This design was run with a modified .lib file in place of the original IHP SG13G2 PDK's. Gate delays, capacitances and power were changed (see the excerpt below), so these are not the results of the original IHP SG13G2. The PDK's .lef, .gds and wire RC files are unchanged.

## config.mk

```make
export PLATFORM = ihp-sg13g2
export DESIGN_NAME = la_demuxi2
export DESIGN_NICKNAME = d
export VERILOG_FILES = /design/src/rtl/la_demuxi2_pkg.sv /design/src/rtl/la_pairreg.sv /design/src/rtl/la_demuxi2.sv
export SDC_FILE = /design/constraint.sdc
export NUM_CORES = 1
export LEC_CHECK = 0
export BUFFER_PORTS_ARGS = -buffer_cell sg13g2_buf_1
export CAP_MARGIN = 20
export CORE_MARGIN = 20
export CORE_UTILIZATION = 54
export CTS_BUF_LIST = sg13g2_buf_16
export DETAILED_ROUTE_END_ITERATION = 6
export LIB_FILES = /design/modified/sg13g2_stdcell_typ_1p20V_25C.lib
export PLACE_DENSITY = 0.89
export SYNTH_ARGS = -nofsm -noshare
export SYNTH_HDL_FRONTEND = slang
export SYNTH_SLANG_ARGS = --single-unit
```

## constraint.sdc

```tcl
create_clock -name clk -period 0.8 [get_ports clk]
set_input_delay 0.12 -clock clk [delete_from_list [all_inputs] [get_ports clk]]
set_output_delay 0.12 -clock clk [all_outputs]
set_load 0.02 [all_outputs]
```

## src/rtl/la_demuxi2_pkg.sv

```systemverilog
// Shared definitions for the la_demuxi2 receive-side lane demultiplexer.
// Collect-state encoding used by the pair-assembly FSM.
package la_demuxi2_pkg;

  typedef enum logic [1:0] {
    ST_IDLE = 2'b00,
    ST_GOT0 = 2'b01,
    ST_GOT1 = 2'b10,
    ST_FULL = 2'b11
  } collect_state_e;

endpackage

```

## src/rtl/la_pairreg.sv

```systemverilog
// Output valid/ready register for a reassembled lane pair.
// Loads only when empty or draining; the caller guarantees that ordering.
module la_pairreg #(
  parameter int DW = 8
) (
  input  logic          clk,
  input  logic          nreset,
  input  logic          load,
  input  logic          drain,
  input  logic [DW-1:0] load_z0,
  input  logic [DW-1:0] load_z1,
  output logic          out_valid,
  output logic [DW-1:0] z0,
  output logic [DW-1:0] z1
);

  logic          valid_q, valid_d;
  logic [DW-1:0] z0_q, z0_d;
  logic [DW-1:0] z1_q, z1_d;

  always_comb begin
    valid_d = valid_q;
    z0_d    = z0_q;
    z1_d    = z1_q;
    if (load) begin
      valid_d = 1'b1;
      z0_d    = load_z0;
      z1_d    = load_z1;
    end else if (valid_q && drain) begin
      valid_d = 1'b0;
    end
  end

  always_ff @(posedge clk or negedge nreset) begin
    if (!nreset) begin
      valid_q <= 1'b0;
      z0_q    <= '0;
      z1_q    <= '0;
    end else begin
      valid_q <= valid_d;
      z0_q    <= z0_d;
      z1_q    <= z1_d;
    end
  end

  assign out_valid = valid_q;
  assign z0        = z0_q;
  assign z1        = z1_q;

endmodule

```

## src/rtl/la_demuxi2.sv

```systemverilog
// Receive-side inverting 1:2 demux: collects lane-tagged beats into pairs
// and presents each pair through a registered valid/ready stage.
module la_demuxi2
  import la_demuxi2_pkg::*;
#(
  parameter int DW   = 8,
  parameter int INV  = 1,
  parameter     PROP = "DEFAULT"
) (
  input  logic          clk,
  input  logic          nreset,
  input  logic          in_valid,
  output logic          in_ready,
  input  logic [DW-1:0] d,
  input  logic          s,
  output logic          out_valid,
  input  logic          out_ready,
  output logic [DW-1:0] z0,
  output logic [DW-1:0] z1,
  output logic          err
);

  collect_state_e state_q, state_d;
  logic [DW-1:0]  lane0_q, lane0_d;
  logic [DW-1:0]  lane1_q, lane1_d;
  logic           err_q, err_d;

  logic           accept;
  logic           out_free;
  logic [DW-1:0]  cap;
  logic           load;
  logic [DW-1:0]  load_z0, load_z1;

  assign in_ready = (state_q != ST_FULL);
  assign accept   = in_valid && in_ready;
  assign out_free = !out_valid || out_ready;
  assign cap      = (INV != 0) ? ~d : d;

  // The completing beat bypasses its lane register so a pair lands in z0/z1
  // one cycle after the last beat when the output stage can take it.
  always_comb begin
    state_d = state_q;
    lane0_d = lane0_q;
    lane1_d = lane1_q;
    err_d   = err_q;
    load    = 1'b0;
    load_z0 = lane0_q;
    load_z1 = lane1_q;
    unique case (state_q)
      ST_IDLE: begin
        if (accept) begin
          if (s) begin
            lane1_d = cap;
            state_d = ST_GOT1;
          end else begin
            lane0_d = cap;
            state_d = ST_GOT0;
          end
        end
      end
      ST_GOT0: begin
        if (accept) begin
          if (!s) begin
            lane0_d = cap;
            err_d   = 1'b1;
          end else begin
            lane1_d = cap;
            if (out_free) begin
              load    = 1'b1;
              load_z1 = cap;
              state_d = ST_IDLE;
            end else begin
              state_d = ST_FULL;
            end
          end
        end
      end
      ST_GOT1: begin
        if (accept) begin
          if (s) begin
            lane1_d = cap;
            err_d   = 1'b1;
          end else begin
            lane0_d = cap;
            if (out_free) begin
              load    = 1'b1;
              load_z0 = cap;
              state_d = ST_IDLE;
            end else begin
              state_d = ST_FULL;
            end
          end
        end
      end
      ST_FULL: begin
        if (out_free) begin
          load    = 1'b1;
          state_d = ST_IDLE;
        end
      end
      default: state_d = ST_IDLE;
    endcase
  end

  always_ff @(posedge clk or negedge nreset) begin
    if (!nreset) begin
      state_q <= ST_IDLE;
      lane0_q <= '0;
      lane1_q <= '0;
      err_q   <= 1'b0;
    end else begin
      state_q <= state_d;
      lane0_q <= lane0_d;
      lane1_q <= lane1_d;
      err_q   <= err_d;
    end
  end

  assign err = err_q;

  la_pairreg #(
    .DW(DW)
  ) u_pairreg (
    .clk      (clk),
    .nreset   (nreset),
    .load     (load),
    .drain    (out_ready),
    .load_z0  (load_z0),
    .load_z1  (load_z1),
    .out_valid(out_valid),
    .z0       (z0),
    .z1       (z1)
  );

endmodule
```

## ihp-sg13g2_excerpts/config.mk

```make
# Some lines of ihp-sg13g2/config.mk
# A value set with ?= is a default, which the design's own settings replace.
export DONT_USE_CELLS += \
sg13g2_lgcp_1 \
sg13g2_sighold \
sg13g2_slgcp_1 \
sg13g2_dfrbp_2
export IO_PLACER_V ?= Metal2
export IO_PLACER_H ?= Metal3
export MIN_ROUTING_LAYER    ?= Metal2
export MAX_ROUTING_LAYER    ?= Metal5
```

## ihp-sg13g2_excerpts/tech.lef

```lef
# Some lines of ihp-sg13g2/lef/sg13g2_tech.lef
LAYER Metal2
  TYPE ROUTING ;
  DIRECTION VERTICAL ;
  PITCH 0.48 ;
  WIDTH 0.20 ;
END Metal2
LAYER Metal3
  TYPE ROUTING ;
  DIRECTION HORIZONTAL ;
  PITCH 0.42 ;
  WIDTH 0.20 ;
END Metal3
LAYER Metal4
  TYPE ROUTING ;
  DIRECTION VERTICAL ;
  PITCH 0.48 ;
  WIDTH 0.20 ;
END Metal4
LAYER Metal5
  TYPE ROUTING ;
  DIRECTION HORIZONTAL ;
  PITCH 0.42 ;
  WIDTH 0.20 ;
END Metal5
# Some lines of ihp-sg13g2/lef/sg13g2_stdcell.lef
SITE CoreSite
  CLASS CORE ;
  SIZE 0.48 BY 3.78 ;
END CoreSite
```

## ihp-sg13g2_excerpts/setRC.tcl

```tcl
# Some lines of ihp-sg13g2/setRC.tcl
# kohm/um and pF/um, for estimates until the routed wires are extracted.
set_layer_rc -layer Metal2 -resistance 2.53519E-03 -capacitance 1.69121E-04
set_layer_rc -layer Metal3 -resistance 1.54329E-03 -capacitance 1.82832E-04
set_layer_rc -layer Metal4 -resistance 6.31424E-04 -capacitance 1.66454E-04
set_layer_rc -layer Metal5 -resistance 6.84051E-04 -capacitance 8.57431E-05
set_wire_rc -signal -resistance 2.07259E-03 -capacitance 1.73072E-04
set_wire_rc -clock -resistance 2.48603E-03 -capacitance 1.44812E-04
```

## ihp-sg13g2_excerpts/modified/cells.lib

```liberty
/* modified .lib: these are not the original PDK's values */
/* An excerpt, not the whole library; the values are the modified ones that the flow read. Cells:
   for some kinds of gate, the type with the most total area after synthesis of the first run. It
   also covers part of the worst setup path after layout of the first run. Delay tables are given
   for some arcs of that path, cut to the rows and columns near its slews and loads. Further tables
   are examples, with their first few index points only. Everything else is left out. */
/* /design/modified/sg13g2_stdcell_typ_1p20V_25C.lib (modified) */
library (sg13g2_stdcell_typ_1p20V_25C) {
  delay_model : table_lookup;
  capacitive_load_unit (1,pf);
  leakage_power_unit : "1pW";
  time_unit : "1ns";
  voltage_unit : "1V";
  nom_voltage : 1.2;
  power_lut_template (POWER_7x7ds1) {
    variable_1 : input_transition_time;
    variable_2 : total_output_net_capacitance;
  }
  lu_table_template (TIMING_DELAY_7x7ds1) {
    variable_1 : input_net_transition;
    variable_2 : total_output_net_capacitance;
  }
  power_lut_template (passive_POWER_7x1ds1) {
    variable_1 : input_transition_time;
  }
  cell (sg13g2_a21o_1) {
    area : 12.7008;
    cell_leakage_power : 110.807;
    pin (X) {
      direction : "output";
      function : "((A1*A2)+B1)";
      timing () {
        related_pin : "A1";
        timing_sense : positive_unate;
        timing_type : combinational;
        cell_rise (TIMING_DELAY_7x7ds1) {
          index_1 ("0.0186, 0.0966");
          index_2 ("0.001, 0.0234, 0.039");
          values ( \
            "0.0662303, 0.124197, 0.160288", \
            "0.0956473, 0.153716, 0.18979" \
          );
        }
      }
    }
    pin (A1) {
      direction : "input";
      capacitance : 0.00312522;
    }
    pin (A2) {
      direction : "input";
      capacitance : 0.00322844;
    }
    pin (B1) {
      direction : "input";
      capacitance : 0.00302637;
    }
  }
  cell (sg13g2_and2_1) {
    area : 9.072;
    cell_leakage_power : 81.1899;
    pin (X) {
      direction : "output";
      function : "(A*B)";
      timing () {
        related_pin : "A";
        timing_sense : positive_unate;
        timing_type : combinational;
        cell_rise (TIMING_DELAY_7x7ds1) {
          index_1 ("0.0186, 0.0966, 0.174");
          index_2 ("0.001, 0.0234, 0.039");
          values ( \
            "0.0543639, 0.110767, 0.146604", \
            "0.0807595, 0.137961, 0.173735", \
            "0.098081, 0.15596, 0.191919" \
          );
        }
      }
    }
    pin (A) {
      direction : "input";
      capacitance : 0.00269511;
    }
    pin (B) {
      direction : "input";
      capacitance : 0.00268829;
    }
  }
  cell (sg13g2_buf_1) {
    area : 7.2576;
    cell_leakage_power : 47.4363;
    pin (X) {
      direction : "output";
      function : "A";
      timing () {
        related_pin : "A";
        timing_sense : positive_unate;
        timing_type : combinational;
        cell_rise (TIMING_DELAY_7x7ds1) {
          index_1 ("0.0186, 0.0966, 0.174");
          index_2 ("0.001, 0.0234, 0.039");
          values ( \
            "0.0457248, 0.10609, 0.14618", \
            "0.0763364, 0.13729, 0.177445", \
            "0.095485, 0.157117, 0.197196" \
          );
        }
      }
    }
    pin (A) {
      direction : "input";
      capacitance : 0.00237656;
    }
  }
  cell (sg13g2_dfrbpq_1) {
    area : 48.9888;
    cell_leakage_power : 357.361;
    pin (Q) {
      direction : "output";
      function : "IQ";
      timing () {
        related_pin : "CLK";
        timing_sense : non_unate;
        timing_type : rising_edge;
        cell_rise (TIMING_DELAY_7x7ds1) {
          index_1 ("0.0186, 0.0966, 0.174");
          index_2 ("0.0234, 0.039");
          values ( \
            "0.121856, 0.14568", \
            "0.142836, 0.166724", \
            "0.156888, 0.180769" \
          );
        }
      }
    }
    pin (CLK) {
      direction : "input";
      capacitance : 0.00282507;
      internal_power () {
        rise_power (passive_POWER_7x1ds1) {
          index_1 ("0.0186, 0.0966");
          values ( \
            "0.0133666, 0.0128992" \
          );
        }
      }
    }
    pin (D) {
      direction : "input";
      capacitance : 0.00144801;
    }
    pin (RESET_B) {
      direction : "input";
      capacitance : 0.00518839;
    }
    ff (IQ,IQN) {
      clear : "RESET_B'";
      clocked_on : "CLK";
      next_state : "D";
    }
  }
  cell (sg13g2_inv_1) {
    area : 5.4432;
    cell_leakage_power : 27.0914;
    pin (Y) {
      direction : "output";
      function : "!(A)";
      timing () {
        related_pin : "A";
        timing_sense : negative_unate;
        timing_type : combinational;
        cell_rise (TIMING_DELAY_7x7ds1) {
          index_1 ("0.0186, 0.0966, 0.174");
          index_2 ("0.001, 0.0234");
          values ( \
            "0.0143953, 0.0594278", \
            "0.0278834, 0.0891653", \
            "0.0346215, 0.112721" \
          );
        }
      }
    }
    pin (A) {
      direction : "input";
      capacitance : 0.00392841;
    }
  }
  cell (sg13g2_mux2_1) {
    area : 18.144;
    cell_leakage_power : 197.071;
    pin (X) {
      direction : "output";
      function : "(!S*A0)+(S*A1)";
      timing () {
        related_pin : "A1";
        timing_sense : positive_unate;
        timing_type : combinational;
        cell_fall (TIMING_DELAY_7x7ds1) {
          index_1 ("0.0186, 0.0966");
          index_2 ("0.001, 0.0234, 0.039");
          values ( \
            "0.0543164, 0.0961901, 0.1172", \
            "0.072058, 0.114485, 0.135603" \
          );
        }
      }
      internal_power () {
        related_pin : "S";
        rise_power (POWER_7x7ds1) {
          index_1 ("0.0186, 0.0966, 0.174");
          index_2 ("0.001, 0.0234");
          values ( \
            "0.0084414, 0.00879535", \
            "0.00835645, 0.00869246", \
            "0.00832743, 0.0085976" \
          );
        }
      }
    }
    pin (A0) {
      direction : "input";
      capacitance : 0.00278055;
    }
    pin (A1) {
      direction : "input";
      capacitance : 0.00288461;
    }
    pin (S) {
      direction : "input";
      capacitance : 0.00505031;
    }
  }
  cell (sg13g2_nand2_1) {
    area : 7.2576;
    cell_leakage_power : 51.1847;
    pin (Y) {
      direction : "output";
      function : "!(A*B)";
    }
    pin (A) {
      direction : "input";
      capacitance : 0.00320338;
    }
    pin (B) {
      direction : "input";
      capacitance : 0.00330571;
    }
  }
  cell (sg13g2_nand3_1) {
    area : 9.072;
    pin (Y) {
      direction : "output";
      function : "!(A*B*C)";
      timing () {
        related_pin : "A";
        timing_sense : negative_unate;
        timing_type : combinational;
        cell_fall (TIMING_DELAY_7x7ds1) {
          index_1 ("0.0186, 0.0966");
          index_2 ("0.001, 0.0234");
          values ( \
            "0.0259185, 0.106343", \
            "0.0409582, 0.128078" \
          );
        }
      }
    }
    pin (A) {
      direction : "input";
      capacitance : 0.00319654;
    }
    pin (B) {
      direction : "input";
      capacitance : 0.00334053;
    }
    pin (C) {
      direction : "input";
      capacitance : 0.00330688;
    }
  }
  cell (sg13g2_nor2b_1) {
    area : 9.072;
    cell_leakage_power : 71.6419;
    pin (Y) {
      direction : "output";
      function : "!(A+!B_N)";
      timing () {
        related_pin : "A";
        timing_sense : negative_unate;
        timing_type : combinational;
        cell_rise (TIMING_DELAY_7x7ds1) {
          index_1 ("0.0186, 0.0966, 0.174");
          index_2 ("0.001, 0.0234, 0.039");
          values ( \
            "0.0247254, 0.117662, 0.180779", \
            "0.0407779, 0.142352, 0.20555", \
            "0.0494314, 0.165761, 0.229956" \
          );
        }
      }
    }
    pin (A) {
      direction : "input";
      capacitance : 0.00400517;
    }
    pin (B_N) {
      direction : "input";
      capacitance : 0.00310432;
    }
  }
  cell (sg13g2_o21ai_1) {
    area : 9.072;
    cell_leakage_power : 55.7216;
    pin (Y) {
      direction : "output";
      function : "!((A1+A2)*B1)";
      timing () {
        related_pin : "A1";
        timing_sense : negative_unate;
        timing_type : combinational;
        cell_rise (TIMING_DELAY_7x7ds1) {
          index_1 ("0.0186, 0.0966");
          index_2 ("0.001, 0.0234");
          values ( \
            "0.0621626, 0.207973", \
            "0.0886739, 0.23811" \
          );
        }
      }
      internal_power () {
        related_pin : "B1";
        rise_power (POWER_7x7ds1) {
          index_1 ("0.0186, 0.0966");
          index_2 ("0.001, 0.0234, 0.039");
          values ( \
            "0.0025029, 0.00326191, 0.00325064", \
            "0.00227624, 0.00291308, 0.00297067" \
          );
        }
      }
    }
    pin (A1) {
      direction : "input";
      capacitance : 0.00354013;
    }
    pin (A2) {
      direction : "input";
      capacitance : 0.00350763;
    }
    pin (B1) {
      direction : "input";
      capacitance : 0.00337011;
    }
  }
  cell (sg13g2_or3_1) {
    area : 12.7008;
    cell_leakage_power : 91.4423;
    pin (X) {
      direction : "output";
      function : "(A+B+C)";
      timing () {
        related_pin : "C";
        timing_sense : positive_unate;
        timing_type : combinational;
        cell_fall (TIMING_DELAY_7x7ds1) {
          index_1 ("0.0186, 0.0966, 0.174");
          index_2 ("0.0234, 0.039, 0.0648");
          values ( \
            "0.148014, 0.178357, 0.224877", \
            "0.171174, 0.201277, 0.248107", \
            "0.190424, 0.2209, 0.267901" \
          );
        }
      }
    }
    pin (A) {
      direction : "input";
      capacitance : 0.00381352;
    }
    pin (B) {
      direction : "input";
      capacitance : 0.00371562;
    }
    pin (C) {
      direction : "input";
      capacitance : 0.00353253;
    }
  }
}
```

Results with the modified .lib:
Word-level counts from Yosys, hierarchy flattened
Index checks and enable logic that the tools add are counted.
Storage, ports and cells
  register bits: 36
  word-level logic and storage cells: 63
Operators by class
  bitwise logic cells: 2
  eq/ne operators: 12
  reductions and logical operators: 12
  multiplexer cells: 30
Operators by type and width (count)
  2-to-1 mux 8 bit: 8
  inequality test 2 bit (second input constant): 9
  2-to-1 mux 2 bit: 8
  2-to-1 mux 1 bit: 11
  NOT 8 bit: 1
  one-hot mux 2 bit (4 select lines): 1
  AND reduction 3 bit: 2
  AND reduction 6 bit: 1
  AND reduction 5 bit: 1
  equality test 2 bit (second input constant): 2
  nonzero test 2 bit: 2
  one-hot mux 1 bit (3 select lines): 1
  OR reduction 3 bit: 1
  equality test 2 x 1 -> 1 bit (second input constant): 1
  logical AND 1 bit: 2
  zero test 2 bit: 1
  one-hot mux 1 bit (2 select lines): 1
  zero test 1 bit: 1
  logical OR 1 bit: 1
  NOT 1 bit: 1

Depth between registers and ports, before layout
Gate-level depths: netlist of the first run.
  depth in word-level cells: 7
  depth in mapped cells: 6

Cells and area by module
A second synthesis of the first run with hierarchy kept.
Second synthesis, totals
  cells, all modules: 122
  area, all modules: 3077.2 µm²
By module, submodules not included
  la_demuxi2: times used 1, seq. area each 930.8 µm², cells an instance 85, area an instance 1834.4 µm²
  la_pairreg: times used 1, seq. area each 832.8 µm², cells an instance 37, area an instance 1242.9 µm²

Worst setup path before layout of the first run
No wires, ideal clock.
  path kind: input-to-reg
  start: in in_valid
  end: reg u_pairreg.z0_q[4], in the netlist u_pairreg.z0[4]
  required time: 736 ps
  arrival time: 652 ps
  cell stages on the path: 5
  setup slack: 84 ps
  path through: nor2b_2 -> o21ai_1 -> a21oi_2 -> buf_8 -> mux2_1
On the way
  word-level cells in the longest chain between the ends: 3
  elaborated cells between the ends (all ways): 6
  classes of those cells: 5 x mux; 1 x reduce/logical
Ends and longest elaborated chain
  start: declaration: RTL line la_demuxi2.sv:12  | input logic in_valid,
  logical AND 1 bit *: RTL line la_demuxi2.sv:35  | assign accept = in_valid && in_ready;
  2-to-1 mux 1 bit (tied with other cells): RTL line la_demuxi2.sv:79  | if (accept) begin
  one-hot mux 1 bit (3 select lines) / 2-to-1 mux 8 bit (equally long branches): RTL line la_demuxi2.sv:49  | unique case (state_q)
  end signal: assignment: RTL line la_pairreg.sv:41  | z0_q <= z0_d;
  end: declaration: RTL line la_pairreg.sv:18  | logic [DW-1:0] z0_q, z0_d;
Mark *: on every way between the ends. The rest lies on a longest branch, timed or not.
A chain may end at the register's enable or synchronous reset.

Worst setup path in the final report of the first run
  start: reg state_q[0]
  end: reg u_pairreg.z1_q[7], in the netlist u_pairreg.z1[7]
On the way
  word-level cells in the longest chain between the ends: 4
  elaborated cells between the ends (all ways): 10
  classes of those cells: 4 x eq/ne; 5 x mux; 1 x reduce/logical
Ends and longest elaborated chain
  start: declaration: RTL line la_demuxi2.sv:23  | collect_state_e state_q, state_d;
  start signal: assignment: RTL line la_demuxi2.sv:112  | state_q <= state_d;
  inequality test 2 bit: RTL line la_demuxi2.sv:34  | assign in_ready = (state_q != ST_FULL);
  logical AND 1 bit: RTL line la_demuxi2.sv:35
  2-to-1 mux 1 bit (tied with other cells): RTL line la_demuxi2.sv:79
  one-hot mux 1 bit (3 select lines) / 2-to-1 mux 8 bit (equally long branches): RTL line la_demuxi2.sv:49
  end signal: assignment: RTL line la_pairreg.sv:42  | z1_q <= z1_d;
  end: declaration: RTL line la_pairreg.sv:19  | logic [DW-1:0] z1_q, z1_d;
Parallel ways exist; a longest one is shown, timed or not.

Use of the excerpt's cells after synthesis of the first run
Cells by type
  dfrbpq_1: count 36, area 1763.6 µm²
  mux2_1: count 32, area 580.6 µm²
  o21ai_1: count 19, area 172.4 µm²
  nand2_1: count 19, area 137.9 µm²
  inv_1: count 8, area 43.5 µm²
  buf_1: count 5, area 36.3 µm²
  nand3_1: count 4, area 36.3 µm²
  a21o_1: count 2, area 25.4 µm²
  nor2b_1: count 2, area 18.1 µm²
  or3_1: count 1, area 12.7 µm²
  and2_1: count 1, area 9.1 µm²
  types not in the excerpt (6): count 7, area 85.3 µm²
  total: count 136, area 2921.2 µm²

Cell delays on the worst setup path of the routed design of the first run
Loads are pin plus wire capacitance. Wire resistance can move a delay away from a plain table lookup.
Start of the path
  path kind: reg-to-reg
  clock arrival at the launching flip-flop: 0.1466 ns
Arc by arc
  dfrbpq_1: pins CLK->Q, edges rise->rise, wire delay to the input 0.0000 ns, input transition 0.0194 ns, load capacitance 0.0353 pF, cell delay 0.1398 ns
  nand3_1: pins A->Y, edges rise->fall, wire delay to the input 0.0007 ns, input transition 0.0816 ns, load capacitance 0.0162 pF, cell delay 0.0960 ns
  or3_1: pins C->X, edges fall->fall, wire delay to the input 0.0001 ns, input transition 0.0924 ns, load capacitance 0.0639 pF, cell delay 0.2446 ns
  mux2_1: pins S->X, edges fall->fall, wire delay to the input 0.0008 ns, input transition 0.1659 ns, load capacitance 0.0063 pF, cell delay 0.0977 ns
  mux2_1: pins A1->X, edges fall->fall, wire delay to the input 0.0001 ns, input transition 0.0241 ns, load capacitance 0.0044 pF, cell delay 0.0620 ns
At the end point
  arrival time: 0.7884 ns
  required time: 0.8794 ns
  setup slack: 0.0910 ns

Results with the modified .lib:
==> summary.txt, run 1 <==
STA
  • Fmax: 1.410 GHz
  • # setup viols final: 0
  • Setup repair after global routing missed its margin: no
  • Max-fanout violation count: 0
  • Final Max Tran Viols: 0
  • Least-Margin Pin Slew: 280.8 ps
  • Slew headroom: 0.8880
  • Crit path time final: 709.0 ps
  • Setup Total Neg Slack: 0 ps
  • Final period utilization: 0.8863
  • Fin. Hold Viols: 0
  • Layout Skew: 5.002 ps
  • Hold_ws: 126.8 ps

Synthesis
  • Mapped Cells: 136
  • Mux contribution to synthesized area: 0.1988
  • Top-area cell type share of the netlist area: 0.6037
  • Yosys cell types: 17
  • Cell Area, Synth: 2921 um2
  • Synth top area cells: dfrbpq_1 (60%), mux2_1 (20%), o21ai_1 (5.9%)
  • #FFs+latches synth: 36
  • Largest family of logic cells by synthesized area: multiplexers
  • Compound-Gate Fraction of Synth Area: 0.07578
  • XOR/XNOR share of the synthesized area: 0
  • Sequential fraction of the synthesis area: 0.6037
  • Mapped Nets: 149
  • Synth area leader: dfrbpq_1
  • Synth Warn #: 1
  • Simple-Gate Fraction of Synth Area: 0.08634
  • Post-Syn Area per Cell: 21.48 um2

Clock tree
  • CTS Hold Bufs: 0
  • Reg clk slew, reported paths: 20 ps
  • Setup Buffers After CTS: 0
  • Root buffer cell: buf_16
  • Clk Latency, worst-skew pair: 150 ps
  • CTS Buf Count: 9
  • Post-cts sizing count: 0
  • Clock Tree Buf Depth: 2
  • CTS tree: built
  • Clk sinks: 36
  • H-tree depth: 3

Die
  • Die area: 12890 um2
  • Core area: 4964 um2
  • I/O pins: 32
  • Initial cell density of the core: 0.5885
  • Die width: 113.6 um
  • Cell Rows: 18
  • Die Ht: 113.6 um
  • Tap cells: 0

Route
  • Vias/cell: 6.254
  • Initial DRC Count: 48
  • Detail Route Antenna Nets: 0
  • Vias: 1182
  • WL/cell: 28.66 um
  • Residual DRC count: 0
  • Drt pass-1 iters: 4
  • Final WL: 5416 um

Setup path
  • Crit-path max cell delay: 240 ps
  • Worst Path Class, Setup: reg2reg
  • Startpoint types: flop
  • Critical path data required time: 880 ps
  • Critical path capture point type: flop
  • Crit-path cells: nand3_1, or3_1, mux2_1, mux2_1
  • Critical Path Most Common Cell: mux2_1
  • Master of the slowest instance on the critical path: or3_1
  • Critical path peak fanout: 8
  • Flop-to-flop setup slack: 90 ps
  • Worst EP arrival: 790 ps

Final layout
  • Synth-to-layout area growth: 27.89%
  • Most frequent cells in the layout: dfrbpq_1 (36), buf_1 (36), mux2_1 (32)
  • Final nets: 200
  • Share of post-route cells with drive strength above 1: 0.1111
  • Antenna fix cells: 0

Place
  • Gpl congestion: 0.5073
  • PortBufs: 31
  • HPWL Detailed: 4026 um

Pwr
  • Pwr dens: 2276 nW/um2
  • Peak VDD IR: 22.39 mV
  • Leak: 77.44 nW

GRT
  • Vias in the first global route: 1299
  • Global-route wire length before repair: 8625 um
  • Overall routing resource usage: 0.06395
  • Initial antenna violation count: 0
  • Remaining Overflow, GRT: 0
  • Largest net degree at the start of global routing: 9

Min path
  • Worst Hold Class: in2reg

Status
  • Outcome: finished, final reports clean

Run
  • Max_cap viols: 0
## logic make-up (layout without fill, tap and decap cells)
family / Yosys count / count (layout)
DFF: 36 / 36
muxes: 32 / 32
and+or+nand+nor: 31 / 31
AOI/OAI and AO/OA: 23 / 23
buffers and inverters: 14 / 67
## registers in the layout (all words and copies together), names as in the netlist
name and flops:
u_pairreg.out_valid 1, u_pairreg.z1 8, lane1_q 8, state_q 2
lane0_q 8, err 1, u_pairreg.z0 8
## per-stage QoR
step / utilization / total power, W / instance area [um2] / setup WS, ps / instances
6_report: 0.7526 / 0.008502 / 3736 / 90.99 / 189
4_1_cts: 0.7526 / 0.008547 / 3736 / 79.57 / 189
3_5_place_dp: 0.6659 / 0.005636 / 3306 / 10.60 / 176
5_1_grt: 0.7526 / 0.008752 / 3736 / 22.87 / 189
3_3_place_gp: 0.6659 / 0.005554 / 3306 / 48.97 / 176
2_1_floorplan: - / 0.005040 / 2921 / 84.21 / 136
## cells in the mapped netlist
master,n
nand3_1,4
nor2_1,1
and2_1,1
nand2_1,19
buf_1,5
a21oi_2,1
or3_1,1
a21oi_1,1
dfrbpq_1,36
nor2b_2,1
inv_1,8
o21ai_1,19
a21o_1,2
nor2b_1,2
mux2_1,32
nand2b_1,2
buf_8,1
## worst max-delay path: cells and delay by family (launching register included)
kind	cells	cell delay, ps
DFF	1	140
muxes	2	160
and+or+nand+nor	2	340
## path summary, 6_finish.rpt
| kind | from | endpoint | cells after the start |
|---|---|---|---|
| min in group asynchronous | nreset | lane1_q[7] | 1 |
| worst max-delay path | state_q[0] | u_pairreg.z1[7] | 4 |
| worst min-delay path | d[6] | lane0_q[6] | 2 |
| worst max register to register | state_q[0] | u_pairreg.z1[7] | 4 |
| max in group asynchronous | nreset | u_pairreg.z0[3] | 2 |
| worst min register to register | u_pairreg.z0[4] | u_pairreg.z0[4] | 1 |
## cell type report
| cell class | instances | area, um2 |
|---|---|---|
| clock buffer | 9 | 408.2 |
| timing repair buffer | 46 | 444.5 |
| inverter | 8 | 43.55 |
| fill | 186 | 1228 |
| clock inverter | 4 | 21.77 |
| multi-input combinational | 86 | 1054 |
| sequential | 36 | 1764 |
## report_power, final
group / switching [W] / internal, W / total (W)
registers: 0.000231 / 0.00393 / 0.00416
logic: 0.000710 / 0.000750 / 0.00146
clock network: 0.000627 / 0.00225 / 0.00288
## per-layer routing
| layer | up-vias | GRT usage | wire (um) | part of all wire |
|---|---|---|---|---|
| Metal1 | 599 | - | - | - |
| Metal2 | 561 | 0.1764 | 3134 | 0.58 |
| Metal4 | 0 | 0.002281 | 122 | 0.023 |
| Metal5 | - | 0 | 0 | 0 |
| Metal3 | 22 | 0.08894 | 2159 | 0.40 |
No activity file was read; power rests on OpenSTA's default activity.
==> run 2, diff against run 1 <==
--- a/config.mk
+++ b/config.mk
@@ -5,10 +5,11 @@
 export SDC_FILE = /design/constraint.sdc
 export NUM_CORES = 1
 export LEC_CHECK = 0
+export ABC_AREA = 1
 export BUFFER_PORTS_ARGS = -buffer_cell sg13g2_buf_1
 export CAP_MARGIN = 20
 export CORE_MARGIN = 20
-export CORE_UTILIZATION = 54
+export CORE_UTILIZATION = 55
 export CTS_BUF_LIST = sg13g2_buf_16
 export DETAILED_ROUTE_END_ITERATION = 6
 export LIB_FILES = /design/modified/sg13g2_stdcell_typ_1p20V_25C.lib
Results with the modified .lib:
==> summary.txt, run 2 <==
Status
  • Outcome: finished, final reports clean

Clock tree
  • Reg clk slew, reported paths: 20 ps
  • CTS Hold Bufs: 0
  • Setup Buffers After CTS: 0
  • Clk sinks: 36
  • Root buffer cell: buf_16
  • Clock Tree Buf Depth: 2
  • Clk Latency, worst-skew pair: 150 ps
  • H-tree depth: 3
  • CTS Buf Count: 9
  • CTS tree: built
  • Post-cts sizing count: 0

Setup path
  • Master of the slowest instance on the critical path: dfrbpq_1
  • CP top delay family: simple AND/OR/NAND/NOR gates
  • Critical path capture point type: flop
  • Startpoint types: flop
  • Critical path data required time: 880 ps
  • Worst Path Class, Setup: reg2reg
  • Crit-path cells: inv_2, nor2_1, nand2_1, nand2_1, nand3_1, buf_2, nand3_1, nand2_1
  • Critical path peak fanout: 8
  • Critical Path Most Common Cell: nand2_1
  • Bufs and invs on worst path: 2
  • Crit-path max cell delay: 150 ps
  • Worst EP arrival: 790 ps

STA
  • Slew headroom: 0.9024
  • Setup repair after global routing missed its margin: no
  • Final period utilization: 0.8777
  • Least-Margin Pin Slew: 244.7 ps
  • Fin. Hold Viols: 0
  • Fmax: 1.424 GHz
  • Setup Total Neg Slack: 0 ps
  • # setup viols final: 0
  • Layout Skew: 3.435 ps
  • Max-fanout violation count: 0
  • Crit path time final: 702.2 ps
  • Hold_ws: 125.8 ps
  • Final Max Tran Viols: 0

Route
  • WL/cell: 22.53 um
  • Detail Route Antenna Nets: 0
  • Initial DRC Count: 88
  • Residual DRC count: 0
  • Final WL: 6219 um
  • Vias: 1624
  • Vias/cell: 5.884
  • Drt pass-1 iters: 4

Pwr
  • Clock Power Share: 0.325
  • Sw Ratio: 0.2248
  • Pwr dens: 2190 nW/um2
  • Peak VDD IR: 15.73 mV
  • Total design power: 0.008868 W
  • Internal Pwr Total: 0.006874 W
  • Sw power: 0.001994 W
  • Combinational power share: 0.198
  • Sequential Power Share: 0.477
  • Leak: 85.63 nW

Die
  • Tap cells: 0
  • Cell Rows: 19
  • I/O pins: 32
  • Die width: 117.8 um
  • Core area: 5550 um2
  • Die area: 13870 um2
  • Initial cell density of the core: 0.5995
  • Die Ht: 117.8 um

Final layout
  • Share of post-route cells with drive strength above 1: 0.1232
  • Final nets: 287
  • Antenna fix cells: 0
  • # fillers: 238
  • Final Util: 0.7297
  • Synth-to-layout area growth: 21.70%
  • Commonest non-fill, non-tap cell in the layout: nand2_1
  • Most frequent cells in the layout: nand2_1 (95), buf_1 (38), dfrbpq_1 (36)
  • Post-Layout Cell Count: 276

GRT
  • Vias in the first global route: 1655
  • Overall routing resource usage: 0.06611
  • Initial antenna violation count: 0
  • Largest net degree at the start of global routing: 9
  • Global-route wire length before repair: 10200 um
  • Remaining Overflow, GRT: 0

Synthesis
  • Cell Area, Synth: 3328 um2
  • Count leader, synth: nand2_1
  • Yosys cell types: 17
  • Compound-Gate Fraction of Synth Area: 0.04744
  • Top-area cell type share of the netlist area: 0.5300
  • Post-Syn Area per Cell: 14.92 um2
  • Most used DFF post-synth: dfrbpq_1
  • Largest family of logic cells by synthesized area: simple AND/OR/NAND/NOR gates
  • #FFs+latches synth: 36
  • Mapped Nets: 236
  • Mux contribution to synthesized area: 0.01091
  • Synth Warn #: 1
  • Most common library cells after synthesis: nand2_1 (95), dfrbpq_1 (36), nand3_1 (31)
  • Synth top area cells: dfrbpq_1 (53%), nand2_1 (21%), nand3_1 (8.5%)
  • Simple-Gate Fraction of Synth Area: 0.3479
  • Sequential fraction of the synthesis area: 0.5300
  • Synth area leader: dfrbpq_1
  • Mapped Cells: 223
  • XOR/XNOR share of the synthesized area: 0

Place
  • Gpl congestion: 0.4787
  • HPWL Detailed: 4636 um
  • Inst Count DP: 263
  • PortBufs: 31

Min path
  • Worst Hold Class: in2reg

Run
  • Max_cap viols: 0
[run 2: changes by cell type in the layout (fill, tap and decap cells not counted), moves of 2 or more]
| cell | before | now |
|---|---|---|
| buf_8 | 6 | 3 |
| buf_2 | 3 | 8 |
| nor2_1 | 1 | 3 |
| inv_1 | 12 | 17 |
| o21ai_1 | 19 | 16 |
| inv_2 | 0 | 2 |
| nand2_1 | 19 | 95 |
| nand2_2 | 0 | 8 |
| nand3_1 | 4 | 31 |
| nor2b_1 | 2 | 0 |
| buf_1 | 36 | 38 |
| nor2_2 | 0 | 3 |
| mux2_1 | 32 | 2 |
[run 2: final cells by class]
type	instances	area [um2]	share of cell area
timing repair buffer	49	419.1	0.1035
clock buffer	9	408.2	0.1008
sequential	36	1764	0.4355
clock inverter	4	21.77	0.005376
multi-input combinational	163	1352	0.3338
inverter	15	85.28	0.02106
[run 2: worst paths after layout]
path / cells past startpoint / to / slack, ps / startpoint
max: 8 / u_pairreg.z0[4] / 100 / state_q[1]
min: 2 / lane0_q[4] / 130 / d[4]
max reg2reg: 8 / u_pairreg.z0[4] / 100 / state_q[1]
min reg2reg: 2 / u_pairreg.z1[5] / 160 / u_pairreg.z1[5]
max in group asynchronous: 3 / u_pairreg.z0[3] / 390 / nreset
min in group asynchronous: 1 / lane1_q[6] / 210 / nreset
[run 2: routing by layer]
metal	vias up	wire length [um]	global-route usage
Metal1	840	-	-
Metal2	741	3279	0.1744
Metal5	-	0	0
Metal4	0	181	0
Metal3	43	2758	0.09961
[run 2: power by group through the flow]
stage / sequential, W / combinational, W / clock, W
after global placement: 0.00422 / 0.00166 / 0
final: 0.00423 / 0.00176 / 0.00288
after CTS: 0.00423 / 0.00177 / 0.00290
after global routing: 0.00427 / 0.00196 / 0.00298
after detailed placement: 0.00423 / 0.00173 / 0
after floorplan: 0.00437 / 0.00108 / 0
[run 2: logic make-up (layout without fill, tap and decap cells)]
group	Yosys count	after routing
simple gates	144	144
flops	36	36
buf+inv	24	77
compound gates	17	17
mux	2	2
[run 2: stage by stage]
| step | setup slack, ps | instance area, um2 |
|---|---|---|
| global placement | 82.36 | 3620 |
| finish | 97.83 | 4050 |
| CTS | 102.5 | 4050 |
| global route | 36.45 | 4050 |
| detailed placement | 69.88 | 3620 |
| floorplan | 187.7 | 3328 |
